$ cat config.mk
export PLATFORM = ihp-sg13g2
export DESIGN_NAME = count_frame_rx
export DESIGN_NICKNAME = d
export VERILOG_FILES = /design/src/rtl/count_rx_pkg.sv /design/src/rtl/count_frame_rx_sync_edge.sv /design/src/rtl/count_frame_rx.sv
export SDC_FILE = /design/constraint.sdc
export NUM_CORES = 1
export LEC_CHECK = 0
export ABC_AREA = 1
export BUFFER_PORTS_ARGS = -buffer_cell sg13g2_buf_4
export CORE_MARGIN = 20
export CORE_UTILIZATION = 56
export CTS_BUF_LIST = sg13g2_buf_2 sg13g2_buf_4 sg13g2_buf_8
export CTS_CLUSTER_DIAMETER = 50
export DETAILED_ROUTE_END_ITERATION = 8
export PLACE_DENSITY = 0.8
export SYNTH_ARGS = -nofsm -noshare
export SYNTH_HDL_FRONTEND = slang
export SYNTH_SLANG_ARGS = --single-unit
$ cat constraint.sdc
create_clock -name clk -period 1.1 [get_ports clk]
set_clock_uncertainty 0.05 [all_clocks]
set_input_delay 0.11 -clock clk [delete_from_list [all_inputs] [get_ports clk]]
set_output_delay 0.11 -clock clk [all_outputs]
set_load 0.02 [all_outputs]
$ cat src/rtl/count_rx_pkg.sv
// Shared types and defaults for the count frame receiver.
// Holds the FSM state encoding used by count_frame_rx.
package count_rx_pkg;

  localparam int COUNT_W_DEF = 16;
  localparam int NCH_DEF     = 8;

  typedef enum logic [1:0] {
    ST_IDLE,
    ST_SHIFT,
    ST_DONE
  } state_e;

endpackage

$ cat src/rtl/count_frame_rx_sync_edge.sv
// Multi-bit synchronizer for transmitter-side inputs.
// Bit 0 is sclk; its rising edge yields a one-clk tick.
module sync_edge #(
  parameter int W      = 9,
  parameter int STAGES = 2
) (
  input  logic         clk,
  input  logic         reset,
  input  logic [W-1:0] d,
  output logic [W-1:0] q,
  output logic         rise
);

  logic [W-1:0] stg_q [STAGES];
  logic [W-1:0] stg_d [STAGES];
  logic         prev_q;
  logic         prev_d;

  always_comb begin
    stg_d[0] = d;
    for (int i = 1; i < STAGES; i++) begin
      stg_d[i] = stg_q[i-1];
    end
    prev_d = stg_q[STAGES-1][0];
  end

  always_ff @(posedge clk) begin
    if (reset) begin
      for (int i = 0; i < STAGES; i++) begin
        stg_q[i] <= '0;
      end
      prev_q <= 1'b0;
    end else begin
      for (int i = 0; i < STAGES; i++) begin
        stg_q[i] <= stg_d[i];
      end
      prev_q <= prev_d;
    end
  end

  assign q    = stg_q[STAGES-1];
  assign rise = q[0] & ~prev_q;

endmodule

$ cat src/rtl/count_frame_rx.sv
// Serial count-frame receiver: synchronizes a transmitter
// stream, assembles frames and stores them per channel.
module count_frame_rx
  import count_rx_pkg::*;
#(
  parameter int COUNT_W     = COUNT_W_DEF,
  parameter int NCH         = NCH_DEF,
  parameter int SYNC_STAGES = 2
) (
  input  logic                   clk,
  input  logic                   reset,
  input  logic                   sclk,
  input  logic                   serial_in,
  input  logic                   sl,
  input  logic [3:0]             addr,
  input  logic                   ovf_ch,
  input  logic                   ovf_global,
  input  logic                   clr_ovf,
  input  logic [$clog2(NCH)-1:0] rd_addr,
  output logic [COUNT_W-1:0]     rd_data,
  output logic                   rd_ovf,
  output logic [COUNT_W-1:0]     word,
  output logic [$clog2(NCH)-1:0] word_ch,
  output logic                   word_valid,
  output logic                   frame_err,
  output logic                   addr_err,
  output logic                   ovf_sticky,
  output logic                   busy
);

  localparam int AW = $clog2(NCH);
  localparam int CW = $clog2(COUNT_W + 1);

  logic [8:0] raw_v;
  logic [8:0] syn_v;
  logic       tick;
  logic       s_sin, s_sl, s_ovf_ch, s_ovf_g;
  logic [3:0] s_addr;

  assign raw_v = {ovf_global, ovf_ch, addr, sl, serial_in, sclk};

  sync_edge #(.W(9), .STAGES(SYNC_STAGES)) u_sync (
    .clk   (clk),
    .reset (reset),
    .d     (raw_v),
    .q     (syn_v),
    .rise  (tick)
  );

  assign s_sin    = syn_v[1];
  assign s_sl     = syn_v[2];
  assign s_addr   = syn_v[6:3];
  assign s_ovf_ch = syn_v[7];
  assign s_ovf_g  = syn_v[8];

  state_e             state_q, state_d;
  logic [CW-1:0]      cnt_q, cnt_d;
  logic [COUNT_W-1:0] shreg_q, shreg_d;
  logic [3:0]         alat_q, alat_d;
  logic               olat_q, olat_d;
  logic [COUNT_W-1:0] word_q, word_d;
  logic [AW-1:0]      word_ch_q, word_ch_d;
  logic               wv_q, wv_d;
  logic               fe_q, fe_d;
  logic               ae_q, ae_d;
  logic               sticky_q, sticky_d;
  logic               wr_en;
  logic               addr_ok;
  logic [COUNT_W-1:0] bank_q [NCH];
  logic               bovf_q [NCH];
  logic [COUNT_W-1:0] rd_data_q;
  logic               rd_ovf_q;

  assign addr_ok = 32'(alat_q) < 32'(NCH);

  always_comb begin
    state_d   = state_q;
    cnt_d     = cnt_q;
    shreg_d   = shreg_q;
    alat_d    = alat_q;
    olat_d    = olat_q;
    word_d    = word_q;
    word_ch_d = word_ch_q;
    wv_d      = 1'b0;
    fe_d      = 1'b0;
    ae_d      = 1'b0;
    wr_en     = 1'b0;
    unique case (state_q)
      ST_SHIFT: begin
        if (tick && s_sl) begin
          fe_d    = 1'b1;
          alat_d  = s_addr;
          olat_d  = s_ovf_ch;
          cnt_d   = '0;
          shreg_d = '0;
        end else if (tick) begin
          shreg_d = {shreg_q[COUNT_W-2:0], s_sin};
          cnt_d   = cnt_q + 1'b1;
          if (cnt_q == CW'(COUNT_W - 1)) begin
            state_d = ST_DONE;
            // Outputs and bank land together in the DONE cycle
            if (addr_ok) begin
              wv_d      = 1'b1;
              wr_en     = 1'b1;
              word_d    = shreg_d;
              word_ch_d = alat_q[AW-1:0];
            end else begin
              ae_d = 1'b1;
            end
          end
        end
      end
      default: begin
        if (state_q == ST_DONE) state_d = ST_IDLE;
        if (tick && s_sl) begin
          state_d = ST_SHIFT;
          alat_d  = s_addr;
          olat_d  = s_ovf_ch;
          cnt_d   = '0;
          shreg_d = '0;
        end
      end
    endcase
    sticky_d = sticky_q;
    if (clr_ovf) sticky_d = 1'b0;
    if (tick && s_ovf_g) sticky_d = 1'b1;
  end

  always_ff @(posedge clk) begin
    if (reset) begin
      state_q   <= ST_IDLE;
      cnt_q     <= '0;
      shreg_q   <= '0;
      alat_q    <= '0;
      olat_q    <= 1'b0;
      word_q    <= '0;
      word_ch_q <= '0;
      wv_q      <= 1'b0;
      fe_q      <= 1'b0;
      ae_q      <= 1'b0;
      sticky_q  <= 1'b0;
      rd_data_q <= '0;
      rd_ovf_q  <= 1'b0;
      for (int i = 0; i < NCH; i++) begin
        bank_q[i] <= '0;
        bovf_q[i] <= 1'b0;
      end
    end else begin
      state_q   <= state_d;
      cnt_q     <= cnt_d;
      shreg_q   <= shreg_d;
      alat_q    <= alat_d;
      olat_q    <= olat_d;
      word_q    <= word_d;
      word_ch_q <= word_ch_d;
      wv_q      <= wv_d;
      fe_q      <= fe_d;
      ae_q      <= ae_d;
      sticky_q  <= sticky_d;
      rd_data_q <= bank_q[rd_addr];
      rd_ovf_q  <= bovf_q[rd_addr];
      if (wr_en) begin
        bank_q[alat_q[AW-1:0]] <= shreg_d;
        bovf_q[alat_q[AW-1:0]] <= olat_q;
      end
    end
  end

  assign rd_data    = rd_data_q;
  assign rd_ovf     = rd_ovf_q;
  assign word       = word_q;
  assign word_ch    = word_ch_q;
  assign word_valid = wv_q;
  assign frame_err  = fe_q;
  assign addr_err   = ae_q;
  assign ovf_sticky = sticky_q;
  assign busy       = (state_q == ST_SHIFT);

endmodule
=== Word level (Yosys, flattened, before mapping) ===
Memory sizes are Yosys's and may differ from the RTL's. A register that Yosys moved wholly into a read port is not among the register bits.
Cells that the tools add are included.

* Memories kept: 3
* Bits in registers: 52
* Bits in writable memories: 154
* Output and inout bits: 41

{| class="wikitable"
|+ Memories
! name !! depth !! bits a word !! read ports !! clocked after memory_dff !! write ports !! line !! text
|-
| bank_q || 8 || 16 || 1 || 1 || 8 || count_frame_rx.sv:69 || <nowiki>logic [COUNT_W-1:0] bank_q [NCH];</nowiki>
|-
| u_sync.stg_q || 2 || 9 || 2 || 0 || 2 || count_frame_rx_sync_edge.sv:14 || <nowiki>logic [W-1:0] stg_q [STAGES];</nowiki>
|-
| bovf_q || 8 || 1 || 1 || 1 || 8 || count_frame_rx.sv:70 || <nowiki>logic bovf_q [NCH];</nowiki>
|}

* Bitwise operators: 8
* Mux-type cells: 37
* Equality and inequality tests: 6
* Reduce and logical (&&, ||, !) cells: 13
* Add/subtract/negate cells: 1
* $lt $le $gt $ge: 1

{| class="wikitable"
|+ Operators by type and width
! operator !! count
|-
| 16-bit 2-to-1 mux || 5
|-
| 5-bit 2-to-1 mux || 4
|-
| 1-bit 2-to-1 mux || 18
|-
| 9-bit 2-to-1 mux || 2
|-
| 16-bit OR reduction || 1
|-
| 2-bit 2-to-1 mux || 6
|-
| 3-bit 2-to-1 mux || 2
|-
| 2-bit nonzero test || 3
|-
| 5-bit by 1-bit adder with 5-bit output (second input constant) || 1
|-
| 5-bit by 4-bit equality test with 1-bit output (second input constant) || 1
|-
| 1-bit inverter || 5
|-
| 5-bit AND reduction || 1
|-
| 5-bit OR reduction || 1
|-
| 4-bit less-than comparator (second input constant) || 1
|-
| 2-bit by 1-bit != test with 1-bit output (second input constant) || 2
|-
| 4-bit AND reduction || 1
|-
| 3-bit nonzero test || 1
|-
| 2-bit by 1-bit equality test with 1-bit output (second input constant) || 1
|-
| 2-bit equality test (second input constant) || 1
|-
| 1-bit logical AND || 2
|-
| 2-bit != test (second input constant) || 1
|-
| 1-bit bitwise OR || 2
|-
| 2-bit AND reduction || 1
|-
| 2-bit OR reduction || 1
|-
| 2 further kinds || 2
|}

=== Logic depth before layout (Yosys ltp) ===
Gate-level depths: netlist of run 1.

* Word-level depth: 11
* Gate-level depth with buffers: 12
* Mapped depth without buffers: 9

=== Hierarchy ===
From an unflattened synthesis of run 1, not the netlist that was laid out.

* Cells, all modules: 1218
* Area total of the unflattened synthesis: 19937.2 um^2

{| class="wikitable"
|+ By module, submodules not included
! module !! cells an instance !! instances !! area an instance (um^2) !! sequential area each (um^2)
|-
| count_frame_rx || 1156 || 1 || 18616.3 || 9993.7
|-
| sync_edge || 62 || 1 || 1320.9 || 930.8
|}

=== Worst setup path after synthesis of run 1 ===
Ideal clock, no wire load.

* Path kind: register -> register
* Start: register cnt_q[0]
* End: memory bank_q[1][0] (netlist bit)
* Data arrival time: 1.023 ns
* Library setup time: 0.118 ns
* Stages on the path, launching flop included: 10
* Buffers on the path: 3
* Setup slack: -0.091 ns
* Clock period less this slack: 1.191 ns
* Cells stage by stage: dfrbpq_1 nand2_2 nor3_2 nand4_1 nor3_2 buf_8 buf_16 buf_16 nand3_1 nand2_1

{| class="wikitable"
|+ RTL lines
! what !! line !! text
|-
| start: declaration || count_frame_rx.sv:57 || <nowiki>logic [CW-1:0] cnt_q, cnt_d;</nowiki>
|-
| start signal: assignment || count_frame_rx.sv:150 || <nowiki>cnt_q <= cnt_d;</nowiki>
|-
| end: declaration || count_frame_rx.sv:69 ||
|}

==> metrics.csv, run 1 <==
metric;value;unit
status;complete, but fails checks;
violations;setup timing;
yosysMostFrequentCell;nand3_1;
htreeDepth;3;
cp_num_buf_inv;4;
period_needed;1420;ps
port_buffers;55;
hold-path-cell-count;3;
clock-sinks;223;
p_switching;0.00284;W
place.gp.congestion;0.509;
hp-start;reset;
finalNetCount;1733;
r2r-end;bank_q[7][4]$_SDFFCE_PN0P_;
crit_path_top_delay_cell;dfrbpq_1;
area_delta_synth_final;35.3;%
syn_inst;1222;
antenna_found_initial;0;
drt_wl_total;45600;um
synthTopCellsByArea;dfrbpq_1 54%, nand3_1 12%, nand2_1 5.9%;
ys_ff_latch;223;
cts_buffers;42;
cp_data_required_time;1210;ps
clock_path_buffers;3;
grt_usage;10.8;%
power.internal;0.0151;W
ys.flop_type;dfrbpq_1;
endpoint_kind;register;
whs_endpoint;u_sync.stg_q[0][17]$_SDFF_PP0_;
drv_fanout;0;
die_area;52900;um^2
drc;0;
crit_chain;nor3_2, nand4_1, buf_2, nor3_2, buf_2, buf_8, buf_16, nand3_1, nand2_1;
critPathLaunchType;register;
detail-route-antenna-nets;0;
ff2ff_path_depth;9;
p_leak;747;nW
wl_metal2;24500;um
dp_hpwl;29700;um
drive_above_1_share;18.8;%
die_h;230;um
num_vias;10400;
layout_setup_ws;-325;ps
num_tap_cells;0;
post_drt_wl_per_cell;26.2;um
cp_max_fo;8;
grt_pass1_wl;67200;um
ys_seq_area_share;54.0;%
wl_metal3;17800;um
power.share.clock;33.9;%
drv_cap;0;
synth_commonest_cells;276 x nand3_1, 223 x dfrbpq_1, 165 x nand2_1;
die_w;230;um
fmax;0.702;GHz
switching_share;15.8;%
dr.pass1.iters;4;
syn_avg_cell_area;16.6;um^2
drv_slew;0;
hold_viol;0;
cts_root_buf;buf_8;
placed_cell_area;24000;um^2
worst_ir_drop_vdd;0.00773;V
core.rowCount;49;
viasPerCell;5.95;
p_total;0.0179;W
hold_class;in2reg;
io_pins;56;
comb_power_share;4.4;%
tightest_slew;259;ps
core;35100;um^2
start_util;57.6;%
crit_family;simple AND/OR/NAND/NOR gates;
top_layer_used;Metal5;
path_class;reg2reg;
drt_iter0_markers;808;
cts_tree;built;
r2r_slack;-320;ps
yosysUniqueCellTypes;28;
r2r-start;u_sync.stg_q[0][11]$_SDFF_PP0_;
p_seq_share;61.7;%
final_area;27400;um^2
rsz0062_at_grt;yes;
clkTransAtPathRegs;30;ps
synth_top_area_cell;dfrbpq_1;
worstSkewPairLatency;290;ps
max_slew_margin;89.7;%
synth_top_area_share;54.0;%
wl_metal4;3270;um
whs;85.3;ps
antenna_cells;0;
cp.arrival;1540;ps
grt_max_degree;9;
p_per_area;655;nW/um^2
netlist_area;20200;um^2
finalSetupViolations;174;
ys.warnings.count;1;
post-route-period-util;130;%
grt_pass1_vias;10100;
overflow;0;
slowest_delay;200;ps
fin_util;77.9;%
[state kept, by name (all words and copies together) (netlist names), 2 cells and up]
| register | cells |
|---|---|
| cnt_q | 5 |
| bank_q | 128 |
| state_q | 2 |
| word_ch | 3 |
| shreg_q | 16 |
| word | 16 |
| bovf_q | 8 |
| alat_q | 4 |
| u_sync.stg_q | 18 |
| rd_data | 16 |
[power groups by stage]
stage / Combinational [W] / Sequential (W) / Clock, W
final: 0.000794 / 0.0111 / 0.00608
after global routing: 0.000857 / 0.0111 / 0.00640
after CTS: 0.000716 / 0.0111 / 0.00606
after detailed placement: 0.000654 / 0.0112 / 0
after global placement: 0.000641 / 0.0112 / 0
after floorplan: 0.000350 / 0.0112 / 0
[tightest hold or removal path, delay by kind of cell]
| kind | cells | cell delay, ps |
|---|---|---|
| AND/OR/NAND/NOR | 1 | 50 |
| buffers and inverters | 2 | 230 |
[cell type report]
class	instances	area, um^2
fillers	1304	7740
repair buffers	356	5800
tie cells	223	1620
clock inverters	11	79.8
flip-flops and latches	223	10900
clock buffers	55	1300
inverters	74	414
multi-input cells	798	7230
[stage by stage]
| step | TNS [ps] | setup WS [ps] | std cells |
|---|---|---|---|
| global route | -51350 | -375 | 1740 |
| detailed placement | -26230 | -230 | 1629 |
| floorplan | -4700 | -66.4 | 1444 |
| global placement | -19890 | -187 | 1628 |
| CTS | -25360 | -219 | 1740 |
| finish | -41080 | -325 | 1740 |
[cell usage in the layout (no fill, tap or decap), types with 5 or more instances in the layout]
| master | count |
|---|---|
| nand3_1 | 276 |
| tiehi | 223 |
| dfrbpq_1 | 220 |
| nand2_1 | 153 |
| o21ai_1 | 127 |
| buf_8 | 126 |
| buf_1 | 126 |
| a21oi_1 | 80 |
| inv_1 | 74 |
| buf_4 | 72 |
| buf_2 | 41 |
| buf_16 | 36 |
| nand2_2 | 24 |
| nor2_1 | 24 |
| nand2b_1 | 19 |
| nor2b_1 | 18 |
| a22oi_1 | 18 |
| mux2_1 | 17 |
| and2_1 | 16 |
| dlygate4sd3_1 | 10 |
| nand4_1 | 9 |
| inv_2 | 8 |
| nor2_2 | 6 |
| nor3_2 | 5 |
[worst max path at each step]
stage	start	to	slack (ps)	cells past startpoint
after floorplan	cnt_q[0]$_SDFFE_PP0P_	bank_q[1][0]$_SDFFCE_PN0P_	-70	9
after global placement	state_q[1]$_SDFFE_PP0P_	bank_q[5][1]$_SDFFCE_PN0P_	-190	9
after detailed placement	u_sync.stg_q[0][9]$_SDFF_PP0_	bank_q[1][0]$_SDFFCE_PN0P_	-230	11
after CTS	u_sync.stg_q[0][9]$_SDFF_PP0_	bank_q[4][5]$_SDFFCE_PN0P_	-220	10
after global routing	cnt_q[2]$_SDFFE_PP0P_	bank_q[7][4]$_SDFFCE_PN0P_	-380	10
final	u_sync.stg_q[0][11]$_SDFF_PP0_	bank_q[7][4]$_SDFFCE_PN0P_	-320	9
[metal layers]
| metal | up-vias | global-route usage, % |
|---|---|---|
| Metal1 | 5111 | - |
| Metal5 | - | 0 |
| Metal2 | 4739 | 28.0 |
| Metal4 | 6 | 0.650 |
| Metal3 | 494 | 15.9 |
[cells by family (layout without fill, tap and decap cells)]
family | Yosys count | after routing | synth area share, %
DFF | 223 | 223 | 54.0
buffers and inverters | 200 | 496 | 10.6
AOI/OAI and AO/OA | 227 | 227 | 10.3
other | 1 | 223 | 0.0359
muxes | 17 | 17 | 1.52
and+or+nand+nor | 554 | 554 | 23.5
[timing repair]
| action | in CTS | in global routing |
|---|---|---|
| gates resized for setup | 93 | 57 |
| gates cloned | 0 | 0 |
| hold buffers | 10 | 0 |
| pin swaps | 143 | 75 |
| setup endpoints to repair | 174 | 181 |
| setup buffers | 35 | 15 |
| endpoints found under the hold margin | 10 | 0 |
Power figures use the tool's default switching activity.
==> run 2, diff against run 1 <==
- RECOVER_POWER: not set -> 50
==> metrics.csv, run 2 (synthesis gave the netlist of run 1 again) <==
metric;value;unit;change
post_drt_wl_per_cell;26.2;um;about the same
cts_buffers;42;;unchanged
critPathLaunchType;register;;
dpl_worst_slack;-230;ps;unchanged
grt_usage;10.8;%;unchanged
fin_util;77.9;%;unchanged
cp_max_fo;8;;unchanged
violations;setup timing;;
drt_iter0_markers;843;;+4.3%
period_needed;1420;ps;-5.88 ps
drv_fanout;0;;unchanged
viasPerCell;5.97;;+0.44%
drt_wl_total;45700;um;about the same
power.internal;0.0151;W;about the same
detail-route-antenna-nets;0;;unchanged
finalNetCount;1733;;unchanged
worstSkewPairLatency;290;ps;about the same
core.rowCount;49;;unchanged
final_cell_mix;276 x nand3_1, 223 x tiehi, 220 x dfrbpq_1, 153 x nand2_1, 127 x o21ai_1;;
core;35100;um^2;unchanged
status;complete, but fails checks;;
endpoint_kind;register;;
largest_reg_flops;128;;unchanged
num_vias;10400;;+0.44%
rsz0062_at_grt;yes;;
grt_pass1_wl;67200;um;unchanged
cp_data_required_time;1220;ps;about the same
switching_share;15.8;%;+0.021 points
drc;0;;unchanged
whs;98.8;ps;+13.5 ps
worst_ir_drop_vdd;0.00773;V;about the same
p_switching;0.00284;W;+0.14%
p_leak;746;nW;-0.18%
io_pins;56;;unchanged
port_buffers;55;;unchanged
htreeDepth;3;;unchanged
num_tap_cells;0;;unchanged
p_seq_share;61.7;%;about the same
cp.arrival;1530;ps;about the same
die_area;52900;um^2;unchanged
drv_cap;0;;unchanged
layout_setup_ws;-319;ps;+5.88 ps
clkTransAtPathRegs;30;ps;about the same
antenna_cells;0;;unchanged
post-route-period-util;129;%;-0.53 points
hold_viol;0;;unchanged
die_w;230;um;unchanged
comb_power_share;4.4;%;about the same
antenna_found_initial;0;;unchanged
place.gp.congestion;0.509;;unchanged
start_util;57.6;%;unchanged
grt_max_degree;9;;unchanged
clock_path_buffers;3;;unchanged
reg_top3;bank_q (128), u_sync.stg_q (18);;
cts_tree;built;;
max_slew_margin;89.9;%;+0.24 points
drv_slew;0;;unchanged
path_class;reg2reg;;
largest-register;bank_q;;
finalSetupViolations;174;;unchanged
clock-sinks;223;;unchanged
fmax;0.705;GHz;+0.41%
overflow;0;;unchanged
dr.pass1.iters;5;;+1
layout_commonest_cell;nand3_1;;
power.share.clock;33.9;%;about the same
cts_root_buf;buf_8;;
grt_pass1_vias;10100;;unchanged
p_per_area;655;nW/um^2;about the same
dp_hpwl;29700;um;unchanged
hold_class;in2reg;;
tns;-40710;ps;+371 ps
area_delta_synth_final;35.3;%;unchanged
die_h;230;um;unchanged
tightest_slew;252;ps;-6.10 ps
drive_above_1_share;18.3;%;-0.52 points
[run 2: repair_timing]
item / 4_1_cts / 5_1_grt
endpoints found under the setup margin: 174 / 181
pin swaps: 143 / 75
gates resized for setup: 93 / 57
hold buffers: 10 / 0
setup buffers: 35 / 15
hold endpoints to repair: 10 / 0
[run 2: final timing paths]
path,from,endpoint,slack [ps],depth (start not counted)
worst max register to register,u_sync.stg_q[0][11]$_SDFF_PP0_,bank_q[7][4]$_SDFFCE_PN0P_,-320,9
worst min-delay path,reset,u_sync.stg_q[0][17]$_SDFF_PP0_,100,3
worst min register to register,u_sync.stg_q[0][0]$_SDFF_PP0_,u_sync.stg_q[0][9]$_SDFF_PP0_,210,1
worst max-delay path,u_sync.stg_q[0][11]$_SDFF_PP0_,bank_q[7][4]$_SDFFCE_PN0P_,-320,9
[run 2: power groups by stage]
stage               Sequential, W  Combinational [W]  Clock [W]
CTS                        0.0111           0.000716    0.00606
detailed placement         0.0112           0.000654          0
global route               0.0111           0.000853    0.00640
global placement           0.0112           0.000641          0
finish                     0.0111           0.000791    0.00608
floorplan                  0.0112           0.000350          0
[run 2: layer usage]
metal	vias to the layer above	part of all wire, %	wire length (um)	global-route usage, %
Metal5	-	0	0	0
Metal4	0	7.6	3490	0.650
Metal3	531	39	17900	15.9
Metal2	4754	53	24300	28.0
Metal1	5111	-	-	-
[run 2: critical path: stages, from the launching register on]
cell and delay, ps:
dfrbpq_1 200, nor3_2 160, nand4_1 150, buf_2 130
nor3_2 160, buf_2 140, buf_8 90, buf_16 80
nand3_1 90, nand2_1 50
[run 2: metrics by stage]
step	power, W	area, um^2	instances
after CTS	0.0178	26700	1740
after detailed placement	0.0118	24000	1629
after floorplan	0.0115	21900	1444
after global placement	0.0118	24000	1628
after global routing	0.0183	27400	1740
final	0.0179	27400	1740
[run 2: cell type report]
class                           instances  area [um^2]
Tie cell                              223         1620
Inverter                               74          414
Clock inverter                         11         79.8
Timing Repair Buffer                  356         5800
Fill cell                            1304         7740
Clock buffer                           55         1300
Sequential cell                       223        10900
Multi-Input combinational cell        798         7230
